## src/rtl/custom_axi_ip_pkg.sv

```systemverilog
// Shared types and constants for the custom_axi_ip_mc multi-channel incrementer.
// Contents: status_e (externally visible FSM status) and the FSM state encodings.
package custom_axi_ip_pkg;

  // Externally visible FSM status; values match the state encodings below.
  typedef enum logic [1:0] {
    STATUS_IDLE  = 2'd0,
    STATUS_BUSY  = 2'd1,
    STATUS_DONE  = 2'd2,
    STATUS_ERROR = 2'd3
  } status_e;

  localparam int unsigned STATE_W = 2;

  // FSM state encodings
  localparam logic [STATE_W-1:0] ST_IDLE  = 2'd0;
  localparam logic [STATE_W-1:0] ST_BUSY  = 2'd1;
  localparam logic [STATE_W-1:0] ST_DONE  = 2'd2;
  localparam logic [STATE_W-1:0] ST_ERROR = 2'd3;

  // Map a raw state encoding onto the status enum.
  function automatic status_e to_status(input logic [STATE_W-1:0] st);
    return status_e'(st);
  endfunction

endpackage

```

## src/rtl/custom_axi_ip_rr_arb.sv

```systemverilog
// Round-robin arbiter: picks the first requesting channel after the last
// accepted one. The pointer only advances when the grant is accepted.
// Ports: clk_i, rst_ni (async, active-low), req_i (per-channel request),
//        accept_i (grant taken this cycle), grant_c (one-hot, combinational),
//        idx_c (granted index, combinational).
module custom_axi_ip_rr_arb #(
  parameter int unsigned NUM_CH = 4
) (
  input  logic                      clk_i,
  input  logic                      rst_ni,
  input  logic [NUM_CH-1:0]         req_i,
  input  logic                      accept_i,
  output logic [NUM_CH-1:0]         grant_c,
  output logic [$clog2(NUM_CH)-1:0] idx_c
);

  localparam int unsigned IDX_W = $clog2(NUM_CH);

  logic [IDX_W-1:0] ptr_q, ptr_d;
  logic             found;
  int unsigned      cand;

  // Search starting one past the pointer, wrapping around all channels.
  always_comb begin
    grant_c = '0;
    idx_c   = '0;
    found   = 1'b0;
    cand    = 0;
    for (int unsigned i = 1; i <= NUM_CH; i++) begin
      cand = (32'(ptr_q) + i) % NUM_CH;
      if (!found && req_i[IDX_W'(cand)]) begin
        found                 = 1'b1;
        idx_c                 = IDX_W'(cand);
        grant_c[IDX_W'(cand)] = 1'b1;
      end
    end
  end

  always_comb begin
    ptr_d = ptr_q;
    if (accept_i && found) ptr_d = idx_c;
  end

  // Reset to the last channel so channel 0 wins first.
  always_ff @(posedge clk_i or negedge rst_ni) begin
    if (!rst_ni) ptr_q <= IDX_W'(NUM_CH - 1);
    else         ptr_q <= ptr_d;
  end

endmodule

```

## src/rtl/custom_axi_ip_mc.sv

```systemverilog
// Multi-channel incrementer: round-robin grants one channel, adds its
// iteration count to its operand one step per cycle, then writes the result
// back with a one-cycle one-hot write enable.
// Ports: clk_i, rst_ni (async, active-low); ipreg_data_i / ipreg_iter_i
//        (packed per-channel operand / count); enable_i (request levels);
//        clear_i (leave ERROR); ipreg_data_o (last result); wen_o (one-hot
//        write enable); ch_o (served channel); status_o (FSM state);
//        err_o (in ERROR).
// Build option: define CUSTOM_AXI_IP_MC_SAT_EN to saturate increments at
// all-ones instead of wrapping.
module custom_axi_ip_mc
  import custom_axi_ip_pkg::*;
#(
  parameter int unsigned DATA_WIDTH = 32,
  parameter int unsigned NUM_CH     = 4,
  parameter int unsigned CNT_W      = 4
) (
  input  logic                         clk_i,
  input  logic                         rst_ni,
  input  logic [NUM_CH*DATA_WIDTH-1:0] ipreg_data_i,
  input  logic [NUM_CH*CNT_W-1:0]      ipreg_iter_i,
  input  logic [NUM_CH-1:0]            enable_i,
  input  logic                         clear_i,
  output logic [DATA_WIDTH-1:0]        ipreg_data_o,
  output logic [NUM_CH-1:0]            wen_o,
  output logic [$clog2(NUM_CH)-1:0]    ch_o,
  output status_e                      status_o,
  output logic                         err_o
);

  localparam int unsigned IDX_W = $clog2(NUM_CH);

  logic [STATE_W-1:0]    state_q, state_d;
  logic [DATA_WIDTH-1:0] value_q, value_d;
  logic [CNT_W-1:0]      cnt_q, cnt_d;
  logic [IDX_W-1:0]      ch_q, ch_d;
  logic [DATA_WIDTH-1:0] data_out_q, data_out_d;
  logic [NUM_CH-1:0]     wen_q, wen_d;
  logic                  err_q, err_d;

  logic                  accept_c;
  logic [NUM_CH-1:0]     grant_c;
  logic [IDX_W-1:0]      arb_idx_c;
  logic [DATA_WIDTH-1:0] op_sel_c;
  logic [CNT_W-1:0]      iter_sel_c;
  logic [DATA_WIDTH-1:0] value_inc_c;

  custom_axi_ip_rr_arb #(
    .NUM_CH (NUM_CH)
  ) u_arb (
    .clk_i    (clk_i),
    .rst_ni   (rst_ni),
    .req_i    (enable_i),
    .accept_i (accept_c),
    .grant_c  (grant_c),
    .idx_c    (arb_idx_c)
  );

  // One-hot AND-OR mux of the granted channel's operand and count.
  always_comb begin
    op_sel_c   = '0;
    iter_sel_c = '0;
    for (int unsigned c = 0; c < NUM_CH; c++) begin
      if (grant_c[c]) begin
        op_sel_c   = op_sel_c   | ipreg_data_i[c*DATA_WIDTH +: DATA_WIDTH];
        iter_sel_c = iter_sel_c | ipreg_iter_i[c*CNT_W +: CNT_W];
      end
    end
  end

`ifdef CUSTOM_AXI_IP_MC_SAT_EN
  assign value_inc_c = (&value_q) ? value_q : value_q + DATA_WIDTH'(1);
`else
  assign value_inc_c = value_q + DATA_WIDTH'(1);
`endif

  // Next-state and output logic.
  always_comb begin
    state_d    = state_q;
    value_d    = value_q;
    cnt_d      = cnt_q;
    ch_d       = ch_q;
    data_out_d = data_out_q;
    wen_d      = '0;
    err_d      = 1'b0;
    accept_c   = 1'b0;

    case (state_q)
      ST_IDLE: begin
        if (|enable_i) begin
          accept_c = 1'b1;
          ch_d     = arb_idx_c;
          if (iter_sel_c == '0) begin
            // Zero-count request is a protocol error: no operation runs.
            state_d = ST_ERROR;
            err_d   = 1'b1;
          end else begin
            value_d = op_sel_c;
            cnt_d   = iter_sel_c;
            state_d = ST_BUSY;
          end
        end
      end
      ST_BUSY: begin
        value_d = value_inc_c;
        cnt_d   = cnt_q - CNT_W'(1);
        if (cnt_q == CNT_W'(1)) state_d = ST_DONE;
      end
      ST_DONE: begin
        data_out_d = value_q;
        wen_d      = NUM_CH'(1) << ch_q;
        state_d    = ST_IDLE;
      end
      ST_ERROR: begin
        if (clear_i) begin
          state_d = ST_IDLE;
        end else begin
          err_d = 1'b1;
        end
      end
      default: begin
        state_d = ST_ERROR;
        err_d   = 1'b1;
      end
    endcase
  end

  always_ff @(posedge clk_i or negedge rst_ni) begin
    if (!rst_ni) begin
      state_q    <= ST_IDLE;
      value_q    <= '0;
      cnt_q      <= '0;
      ch_q       <= '0;
      data_out_q <= '0;
      wen_q      <= '0;
      err_q      <= 1'b0;
    end else begin
      state_q    <= state_d;
      value_q    <= value_d;
      cnt_q      <= cnt_d;
      ch_q       <= ch_d;
      data_out_q <= data_out_d;
      wen_q      <= wen_d;
      err_q      <= err_d;
    end
  end

  assign ipreg_data_o = data_out_q;
  assign wen_o        = wen_q;
  assign ch_o         = ch_q;
  assign status_o     = to_status(state_q);
  assign err_o        = err_q;

endmodule

```

## config.mk

```make
export PLATFORM = ihp-sg13g2
export DESIGN_NAME = custom_axi_ip_mc
export DESIGN_NICKNAME = d
export VERILOG_FILES = /design/src/rtl/custom_axi_ip_pkg.sv /design/src/rtl/custom_axi_ip_rr_arb.sv /design/src/rtl/custom_axi_ip_mc.sv
export SDC_FILE = /design/constraint.sdc
export NUM_CORES = 1
export LEC_CHECK = 0
export BUFFER_PORTS_ARGS = -buffer_cell sg13g2_buf_1
export CAP_MARGIN = 0
export CORE_AREA = 20 20 166 169
export CTS_CLUSTER_SIZE = 6
export DETAILED_ROUTE_END_ITERATION = 7
export DIE_AREA = 0 0 186 189
export GPL_TIMING_DRIVEN = 0
export PLACE_DENSITY = 0.71
export SYNTH_ARGS = -nofsm -noshare
export SYNTH_HDL_FRONTEND = slang
export SYNTH_SLANG_ARGS = --single-unit
```

## constraint.sdc

```tcl
create_clock -name clk_i -period 3.15 [get_ports clk_i]
set_clock_uncertainty 0.2 [all_clocks]
set_input_delay 0.63 -clock clk_i [delete_from_list [all_inputs] [get_ports clk_i]]
set_output_delay 0.63 -clock clk_i [all_outputs]
set_load 0.02 [all_outputs]
```

==> run summary, run 1 <==
outcome - finished, violations left
violations in the final reports - fanout limit
max-cap violations - 0
Pwr Density - 474 nW/um2
Synth cell types - 36
flops & latches, synth - 79
hold buffers post-CTS - 0
Worst setup SP type - input pin
nets - 1024
Overall Power - 5.65 mW
RSZ-0062 raised after global routing - no
io pins - 192
Die X - 186 um
Post-DRT Antenna Nets - 0
vias in the first global route - 6022
CTS Sinks - 79
CP max FO - 8
reg2reg path depth - 14
diodes inserted - 0
worst path arrival time - 2.54 ns
Slew @ Worst Pin - 0.331 ns
share of cells above drive strength 1 - 0.0814
# setup viols final - 0
Worst Hold Launch - ipreg_data_o[13]$_DFFE_PN0P_
post-route cell area - 11900 um2
Metal4 Routed Length - 3.17 mm
clock root buffer - buf_8
Pins Over Slew Limit - 0
DR pass1 iterations - 5
# DRC - 0
Placer Congestion - 0.606
worst slew margin relative to its limit - 0.868
FILL cells - 1180
Metal2 WL - 14.6 mm
post-synthesis sequential area ratio - 0.413
H-tree levels - 4
HP Class - reg2reg
critical path data required time - 3.11 ns
Ys Warns - 1
first-pass GRT wire length - 45.0 mm
Post-Syn Nets - 760
Tot GR Track Use - 0.117
post_cts resized - 0
WS Path Type - in2reg
Tapcells - 0
f_max - 389 MHz
WHS Endpoint - ipreg_data_o[13]$_DFFE_PN0P_
Synth Instances - 609
core region area - 20900 um2
routed wire length - 31.0 mm
antenna violations before repair - 0
Initial Util - 0.449
synth-to-layout area growth - 27.0%
Post-Place Cell Area - 11200 um2
vias - 6085
most common flop cell mapped by yosys - dfrbpq_1
Avg WL per Cell - 35.5 um
Post-CTS Setup Inserts - 0
Mean Syn Cell Area - 15.4 um2
Finished Layout Cells - 872
vias per cell - 6.98
reg-to-reg startpoint - u_arb.ptr_q[1]$_DFFE_PN1P_
placed cells - 854
VDD IR max - 0.0115 V
hold path depth - 2
Metal3 WL - 13.0 mm
Highest Signal Layer - Metal5
pins over their fanout limit - 1
Buffers on Ports - 187
period utilization - 0.817
Reg2Reg Setup Slack - 0.72 ns
die area - 35200 um2
CP Capture Type - flop
DP HPWL - 25.8 mm
largest net degree at the start of global routing - 17
Skew-Pair Late Insertion Delay - 0.30 ns
Post-Syn Area - 9380 um2
min Tclk post-route - 2.57 ns
Num CTS Buffers - 17
r2r endpoint - value_q[25]$_DFFE_PN0P_
final hold vios - 0
GRT overflow - 0
initial DRC count - 483
Die Ht - 189 um
CTS tree - done
Clock transition at path regs - 0.03 ns
Leak - 629 nW
clk buf depth - 2
TNS Setup - 0 ns
Rows - 38
==> through the flow <==
| step | utilization | worst slack (ns) | hold WS [ns] |
|---|---|---|---|
| 6_report | 0.570 | 0.576 | 0.0789 |
| 5_1_grt | 0.570 | 0.400 | 0.107 |
| 4_1_cts | 0.570 | 0.567 | 0.0844 |
| 3_5_place_dp | 0.534 | 0.253 | 0.0769 |
| 3_3_place_gp | 0.514 | 0.171 | 0.0740 |
| 2_1_floorplan | - | 1.02 | 0.0922 |
==> kinds of logic (layout without fill, tap and decap cells) <==
group	after synthesis	after routing	share of synthesized area
XOR/XNOR	2	2	0.00310
multiplexers	24	24	0.0464
AND/OR/NAND/NOR	214	214	0.215
buffers and inverters	94	357	0.0946
AO/OA/AOI/OAI	196	196	0.228
flip-flops	79	79	0.413
==> layer usage <==
metal,vias to the layer above,track usage
Metal2,2785,0.287
Metal5,-,0.000609
Metal4,28,0.0156
Metal3,424,0.177
Metal1,2848,-
==> cell type report <==
cell class / instances / area, um2 / area share
buffer: 64 / 724 / 0.0608
clock buffer: 17 / 749 / 0.0629
clock inverter: 1 / 5.44 / 0.000457
inverter: 30 / 163 / 0.0137
multi-input combinational: 436 / 4620 / 0.388
sequential: 79 / 3870 / 0.325
timing repair buffer: 245 / 1780 / 0.149
==> critical path, stage by stage <==
cell	delay, ns
buf_8	0.06
buf_1	0.14
or2_1	0.13
buf_4	0.09
a221oi_1	0.14
buf_2	0.15
a22oi_1	0.10
and4_2	0.13
and4_1	0.11
buf_8	0.09
nor2_2	0.21
buf_8	0.15
buf_1	0.25
a22oi_1	0.15
==> state kept, by name, summed over array words and instances (netlist names) <==
register,cells
ipreg_data_o,32
value_q,32
cnt_q,4
wen_o,4
ch_o,2
status_o,2
u_arb.ptr_q,2
err_o,1
==> synthesized netlist by cell type, drive strengths merged, types with 3 or more instances <==
master   n  area share
a22oi   51       0.059
buf     64       0.077
or3      3      0.0041
o21ai   47       0.045
nor4     9       0.017
a21o    12       0.016
a221oi  35       0.054
nor2    20       0.016
nand3b   3      0.0041
nand4   20       0.023
nand2   59       0.046
nor3    22       0.022
or2      9      0.0087
mux2    24       0.046
inv     30       0.017
nand2b   9      0.0087
a21oi   51       0.053
nor2b    7      0.0068
nand3   28       0.027
and2    14       0.014
and4     8       0.013
dfrbpq  79        0.41
==> power by group <==
group | internal, mW | switching [mW]
Combinational | 0.863 | 1.45
Clock | 0.760 | 0.329
Sequential | 2.04 | 0.204
==> cell usage in the layout, fill, tap and decap left out, drive strengths merged <==
cell type and count:
or2 9, inv 31, xnor2 2, or4 1
nor4 9, nor2b 7, and2 14, nand4 20
a21oi 51, nand3 28, or3 3, a22oi 51
and3 2, buf 326, nand2b 9, nor2 20
dfrbpq 79, and4 8, nand3b 3, nor3 22
nand2 59, a21o 12, mux2 24, o21ai 47
a221oi 35
==> how the worst max path moves through the flow <==
| stage | from | to | slack, ns |
|---|---|---|---|
| 3_3_place_gp | rst_ni | wen_o[2]$_DFF_PN0_ | 0.17 |
| 2_1_floorplan | enable_i[0] | value_q[14]$_DFFE_PN0P_ | 1.02 |
| 5_1_grt | enable_i[2] | value_q[9]$_DFFE_PN0P_ | 0.40 |
| 3_5_place_dp | enable_i[2] | value_q[7]$_DFFE_PN0P_ | 0.25 |
| 6_report | enable_i[2] | value_q[25]$_DFFE_PN0P_ | 0.58 |
| 4_1_cts | enable_i[2] | value_q[9]$_DFFE_PN0P_ | 0.57 |
Power figures use the tool's default switching activity.
==> run 2, diff against run 1 <==
==> constraint.sdc (replaced) <==
create_clock -name clk_i -period 2.4 [get_ports clk_i]
set_clock_uncertainty 0.2 [all_clocks]
set_input_delay 0.48 -clock clk_i [delete_from_list [all_inputs] [get_ports clk_i]]
set_output_delay 0.48 -clock clk_i [all_outputs]
set_load 0.02 [all_outputs]
==> run summary, run 2 (synthesized netlist as in run 1, its figures left out) <==
io pins - 192 (unchanged)
CP max FO - 8 (unchanged)
worst slew margin relative to its limit - 0.863 (-0.00499)
Tapcells - 0 (unchanged)
Die Ht - 189 um (unchanged)
sequential cell area - 3870 um2 (unchanged)
CP max stage delay - 0.22 ns (-0.03 ns)
Post-DRT Antenna Nets - 0 (unchanged)
final hold vios - 0 (unchanged)
critical path data required time - 2.37 ns (-0.74 ns)
post-route cell area - 11900 um2 (+0.12%)
Placer Congestion - 0.606 (unchanged)
Metal4 Routed Length - 3.16 mm (about the same)
commonest non-fill, non-tap cell in the layout - buf_1
Die X - 186 um (unchanged)
Num CTS Buffers - 17 (unchanged)
power share of the clock group - 0.193 (about the same)
# DRC - 0 (unchanged)
cells along the critical path - buf_4 > buf_1 > nand2b_1 > a21oi_2 > or2_1 > buf_4 > a221oi_1 > buf_2 > and4_1 > buf_8 > nor2_2 > buf_8 > buf_2 > a22oi_1
antenna violations before repair - 0 (unchanged)
share of cells above drive strength 1 - 0.0906 (+0.00917)
DR pass1 iterations - 5 (unchanged)
sw frac - 0.352 (about the same)
FILL cells - 1181 (+0.085%)
HP Class - reg2reg
RSZ-0062 raised after global routing - no
WS Path Type - reg2reg
Worst Path Buf+Inv - 7 (unchanged)
Buffers on Ports - 187 (unchanged)
largest net degree at the start of global routing - 17 (unchanged)
Post-Place Cell Area - 11200 um2 (unchanged)
Pwr Density - 623 nW/um2 (+31%)
Worst setup SP type - flop
Leak - 628 nW (-0.15%)
switching pwr - 2.61 mW (+32%)
H-tree levels - 4 (unchanged)
f_max - 437 MHz
crit path max-delay cell type - dfrbpq_1
routed wire length - 31.1 mm (+0.37%)
CTS Sinks - 79 (unchanged)
internal power - 4.81 mW (+32%)
vias per cell - 6.97 (about the same)
Slew @ Worst Pin - 0.344 ns (+0.0125 ns)
synth-to-layout area growth - 27.2%
commonest non-fill, non-tap cells in the layout - buf_1 (266), dfrbpq_1 (79), nand2_1 (57), a22oi_1 (51), o21ai_1 (47)
worst path arrival time - 2.26 ns (-0.28 ns)
clk buf depth - 2 (unchanged)
Flop pwr share - 0.396 (about the same)
Initial Util - 0.449 (unchanged)
WHS - 0.0789 ns (+0.0000353 ns)
clock root buffer - buf_8
Skew-Pair Late Insertion Delay - 0.30 ns (about the same)
min Tclk post-route - 2.29 ns
Multi-input gate area - 4620 um2 (unchanged)
violations in the final reports - fanout limit
Metal2 WL - 14.7 mm (+0.35%)
Tot GR Track Use - 0.117 (+0.000168)
pins over their fanout limit - 1 (unchanged)
period utilization - 0.954
Avg WL per Cell - 35.6 um (+0.37%)
Rows - 38 (unchanged)
fin util - 0.571 (+0.000694)
CP top delay family - buffers and inverters
Comb pwr share - 0.412 (+0.002)
core region area - 20900 um2 (unchanged)
nets - 1024 (unchanged)
CTS tree - done
VDD IR max - 0.0151 V (+31%)
diodes inserted - 0 (unchanged)
initial DRC count - 519 (+7.5%)
CP Capture Type - flop
TNS Setup - 0 ns (unchanged)
vias - 6079 (-0.099%)
# setup viols final - 0 (unchanged)
GRT overflow - 0 (unchanged)
Pins Over Slew Limit - 0 (unchanged)
DP HPWL - 25.8 mm (unchanged)
vias in the first global route - 6024 (+0.033%)
Clock transition at path regs - 0.03 ns (about the same)
max-cap violations - 0 (unchanged)
Metal3 WL - 13.1 mm (+0.72%)
die area - 35200 um2 (unchanged)
outcome - finished, violations left
first-pass GRT wire length - 45.1 mm (+0.13%)
hold buffers post-CTS - 0 (unchanged)
## run 2: cell count changes in the layout (fill, tap and decap cells not counted)
| cell | previous run | this run |
|---|---|---|
| buf_1 | 274 | 266 |
| buf_2 | 18 | 26 |
## run 2: per-stage QoR
stage | worst slack [ns] | instances | power [mW]
after CTS | 0.0630 | 872 | 7.39
after detailed placement | -0.347 | 854 | 5.94
after floorplan | 0.421 | 609 | 4.80
final | 0.110 | 872 | 7.43
after global placement | -0.429 | 796 | 5.67
after global routing | 0.0120 | 872 | 7.80
## run 2: final timing paths
path / from / endpoint / slack (ns) / depth (start not counted)
min in group asynchronous: rst_ni / value_q[1]$_DFFE_PN0P_ / 0.48 / 3
setup reg to reg: u_arb.ptr_q[1]$_DFFE_PN1P_ / value_q[25]$_DFFE_PN0P_ / 0.11 / 14
max in group asynchronous: rst_ni / value_q[18]$_DFFE_PN0P_ / 1.01 / 5
setup / recovery: u_arb.ptr_q[1]$_DFFE_PN1P_ / value_q[25]$_DFFE_PN0P_ / 0.11 / 14
hold / removal: ipreg_data_o[13]$_DFFE_PN0P_ / ipreg_data_o[13]$_DFFE_PN0P_ / 0.08 / 2
hold reg to reg: ipreg_data_o[13]$_DFFE_PN0P_ / ipreg_data_o[13]$_DFFE_PN0P_ / 0.08 / 2
## run 2: timing repair
action | 4_1_cts | 5_1_grt
resized for setup | 2 | 6
setup buffers | 0 | 0
endpoints found under the setup margin | 3 | 18
## run 2: layout make-up
| class | instances | area share |
|---|---|---|
| timing repair buffer | 245 | 0.150 |
| multi-input combinational | 436 | 0.387 |
| sequential | 79 | 0.325 |
| clock buffer | 17 | 0.0628 |
| clock inverter | 1 | 0.000456 |
| buffer | 64 | 0.0607 |
| inverter | 30 | 0.0137 |
## run 2: power groups by stage
stage	registers [mW]	clock network, mW	logic (mW)
CTS	2.94	1.44	3.02
global route	2.99	1.49	3.32
floorplan	3.05	0	1.75
finish	2.94	1.43	3.06
detailed placement	2.95	0	2.99
global placement	2.94	0	2.73
## run 2: worst min-delay path, stage by stage, from the launching register on
cell	delay [ns]
dfrbpq_1	0.17
nand2_1	0.03
o21ai_1	0.04
## run 2: layer usage
| layer | global-route usage | up-vias | share of wire |
|---|---|---|---|
| Metal4 | 0.0156 | 23 | 0.10 |
| Metal3 | 0.177 | 385 | 0.42 |
| Metal1 | - | 2843 | - |
| Metal2 | 0.287 | 2828 | 0.47 |
| Metal5 | 0.000609 | - | 0.0062 |
==> run 3, diff against run 2 <==
--- a/config.mk
+++ b/config.mk
@@ -12,6 +12,7 @@
 export DETAILED_ROUTE_END_ITERATION = 7
 export DIE_AREA = 0 0 186 189
 export GPL_TIMING_DRIVEN = 0
+export MAX_ROUTING_LAYER = Metal4
 export PLACE_DENSITY = 0.71
 export SYNTH_ARGS = -nofsm -noshare
 export SYNTH_HDL_FRONTEND = slang
==> run summary, run 3 (synthesized netlist as in run 1, its figures left out) <==
vias - 6125 (+0.76%)
DR pass1 iterations - 5 (unchanged)
vias in the first global route - 6028 (+0.066%)
# DRC - 0 (unchanged)
Placer Congestion - 0.763 (+26%)
sequential cell area - 3870 um2 (unchanged)
Highest Signal Layer - Metal4
initial DRC count - 509 (-1.9%)
pins over their fanout limit - 1 (unchanged)
GRT overflow - 0 (unchanged)
Worst setup SP type - flop
Metal3 WL - 13.3 mm (+1.6%)
WS Path Type - reg2reg
hold buffers post-CTS - 0 (unchanged)
outcome - finished, violations left
CP Capture Type - flop
clk buf depth - 2 (unchanged)
CP max FO - 8 (unchanged)
Clock transition at path regs - 0.03 ns (about the same)
cells along the critical path - buf_4 > buf_1 > nand2b_1 > a21oi_2 > or2_1 > buf_4 > a221oi_1 > buf_2 > and4_1 > buf_8 > nor2_2 > buf_8 > buf_2 > a22oi_1
Tot GR Track Use - 0.161 (+0.0444)
CTS tree - done
die area - 35200 um2 (unchanged)
Overall Power - 7.45 mW (+0.31%)
fin util - 0.571 (about the same)
worst path arrival time - 2.27 ns (about the same)
commonest non-fill, non-tap cell in the layout - buf_1
io pins - 192 (unchanged)
antenna violations before repair - 0 (unchanged)
CTS Sinks - 79 (unchanged)
Die Ht - 189 um (unchanged)
DP HPWL - 25.8 mm (unchanged)
first-pass GRT wire length - 45.1 mm (+0.11%)
CP max stage delay - 0.22 ns (about the same)
Multi-input gate area - 4620 um2 (unchanged)
core region area - 20900 um2 (unchanged)
Avg WL per Cell - 35.8 um (+0.46%)
vias per cell - 7.02 (+0.76%)
Die X - 186 um (unchanged)
H-tree levels - 4 (unchanged)
Pwr Density - 625 nW/um2 (+0.29%)
Rows - 38 (unchanged)
violations in the final reports - fanout limit
Num CTS Buffers - 17 (unchanged)
crit path max-delay cell type - dfrbpq_1
Buffers on Ports - 187 (unchanged)
worst slew margin relative to its limit - 0.861 (-0.00149)
nets - 1024 (unchanged)
largest net degree at the start of global routing - 17 (unchanged)
routed wire length - 31.2 mm (+0.46%)
Initial Util - 0.449 (unchanged)
final hold vios - 0 (unchanged)
min Tclk post-route - 2.30 ns (+0.00668 ns)
clock root buffer - buf_8
Post-DRT Antenna Nets - 0 (unchanged)
# setup viols final - 0 (unchanged)
Pins Over Slew Limit - 0 (unchanged)
Slew @ Worst Pin - 0.348 ns (+0.00373 ns)
VDD IR max - 0.0151 V (+0.27%)
Metal2 WL - 14.5 mm (-1.1%)
Metal4 Routed Length - 3.46 mm (+9.4%)
diodes inserted - 0 (unchanged)
Tapcells - 0 (unchanged)
period utilization - 0.957 (+0.00278)
synth-to-layout area growth - 27.2% (about the same)
critical path data required time - 2.37 ns (about the same)
RSZ-0062 raised after global routing - no
share of cells above drive strength 1 - 0.0917 (+0.00115)
f_max - 435 MHz (-0.29%)
HP Class - reg2reg
Leak - 628 nW (about the same)
max-cap violations - 0 (unchanged)
Skew-Pair Late Insertion Delay - 0.30 ns (about the same)
FILL cells - 1180 (-0.085%)
commonest non-fill, non-tap cells in the layout - buf_1 (265), dfrbpq_1 (79), nand2_1 (57), a22oi_1 (51), o21ai_1 (47)
==> run 3: cell count changes in the layout (fill, tap and decap cells not counted) <==
cell	before	now
buf_2	26	27
buf_1	266	265
==> run 3: final cells by class <==
class,count,area share
Buffer,64,0.0607
Clock buffer,17,0.0628
Clock inverter,1,0.000456
Inverter,30,0.0137
Multi-Input combinational cell,436,0.387
Sequential cell,79,0.325
Timing Repair Buffer,245,0.150
==> run 3: report_power, final <==
group	switching [mW]	internal, mW
Combinational	1.94	1.14
Clock	0.428	0.997
Sequential	0.269	2.67
==> run 3: per-stage QoR <==
step / setup slack [ns] / hold slack, ns / instance area [um2] / setup TNS [ns] / std cells
after global placement: -0.429 / 0.0740 / 10700 / -31.20 / 796
after floorplan: 0.421 / 0.0922 / 9380 / 0 / 609
after CTS: 0.0630 / 0.0844 / 11900 / 0 / 872
final: 0.103 / 0.0786 / 11900 / 0 / 872
after detailed placement: -0.347 / 0.0769 / 11200 / -6.05 / 854
after global routing: 0.0176 / 0.107 / 11900 / 0 / 872
==> run 3: path summary, 6_finish.rpt <==
path,slack [ns],start,to,depth (start not counted)
max in group asynchronous,1.00,rst_ni,value_q[18]$_DFFE_PN0P_,5
min in group asynchronous,0.48,rst_ni,value_q[1]$_DFFE_PN0P_,3
max reg2reg,0.10,u_arb.ptr_q[1]$_DFFE_PN1P_,value_q[25]$_DFFE_PN0P_,14
min,0.08,ipreg_data_o[13]$_DFFE_PN0P_,ipreg_data_o[13]$_DFFE_PN0P_,2
min reg2reg,0.08,ipreg_data_o[13]$_DFFE_PN0P_,ipreg_data_o[13]$_DFFE_PN0P_,2
max,0.10,u_arb.ptr_q[1]$_DFFE_PN1P_,value_q[25]$_DFFE_PN0P_,14
==> run 3: worst max-delay path: cells and delay by family, from the launching register on <==
family	cells	cell delay [ns]
buffers and inverters	7	0.93
AOI/OAI and AO/OA	3	0.31
DFF	1	0.22
and+or+nand+nor	4	0.53
==> run 3: per-layer routing <==
metal	vias up	GRT usage
Metal1	2843	-
Metal2	2806	0.288
Metal3	476	0.178
Metal4	0	0.0144
Metal5	-	-
==> run 3: timing repair <==
item,in CTS,in global routing
setup buffers,0,0
gates resized for setup,2,7
endpoints found under the setup margin,3,18
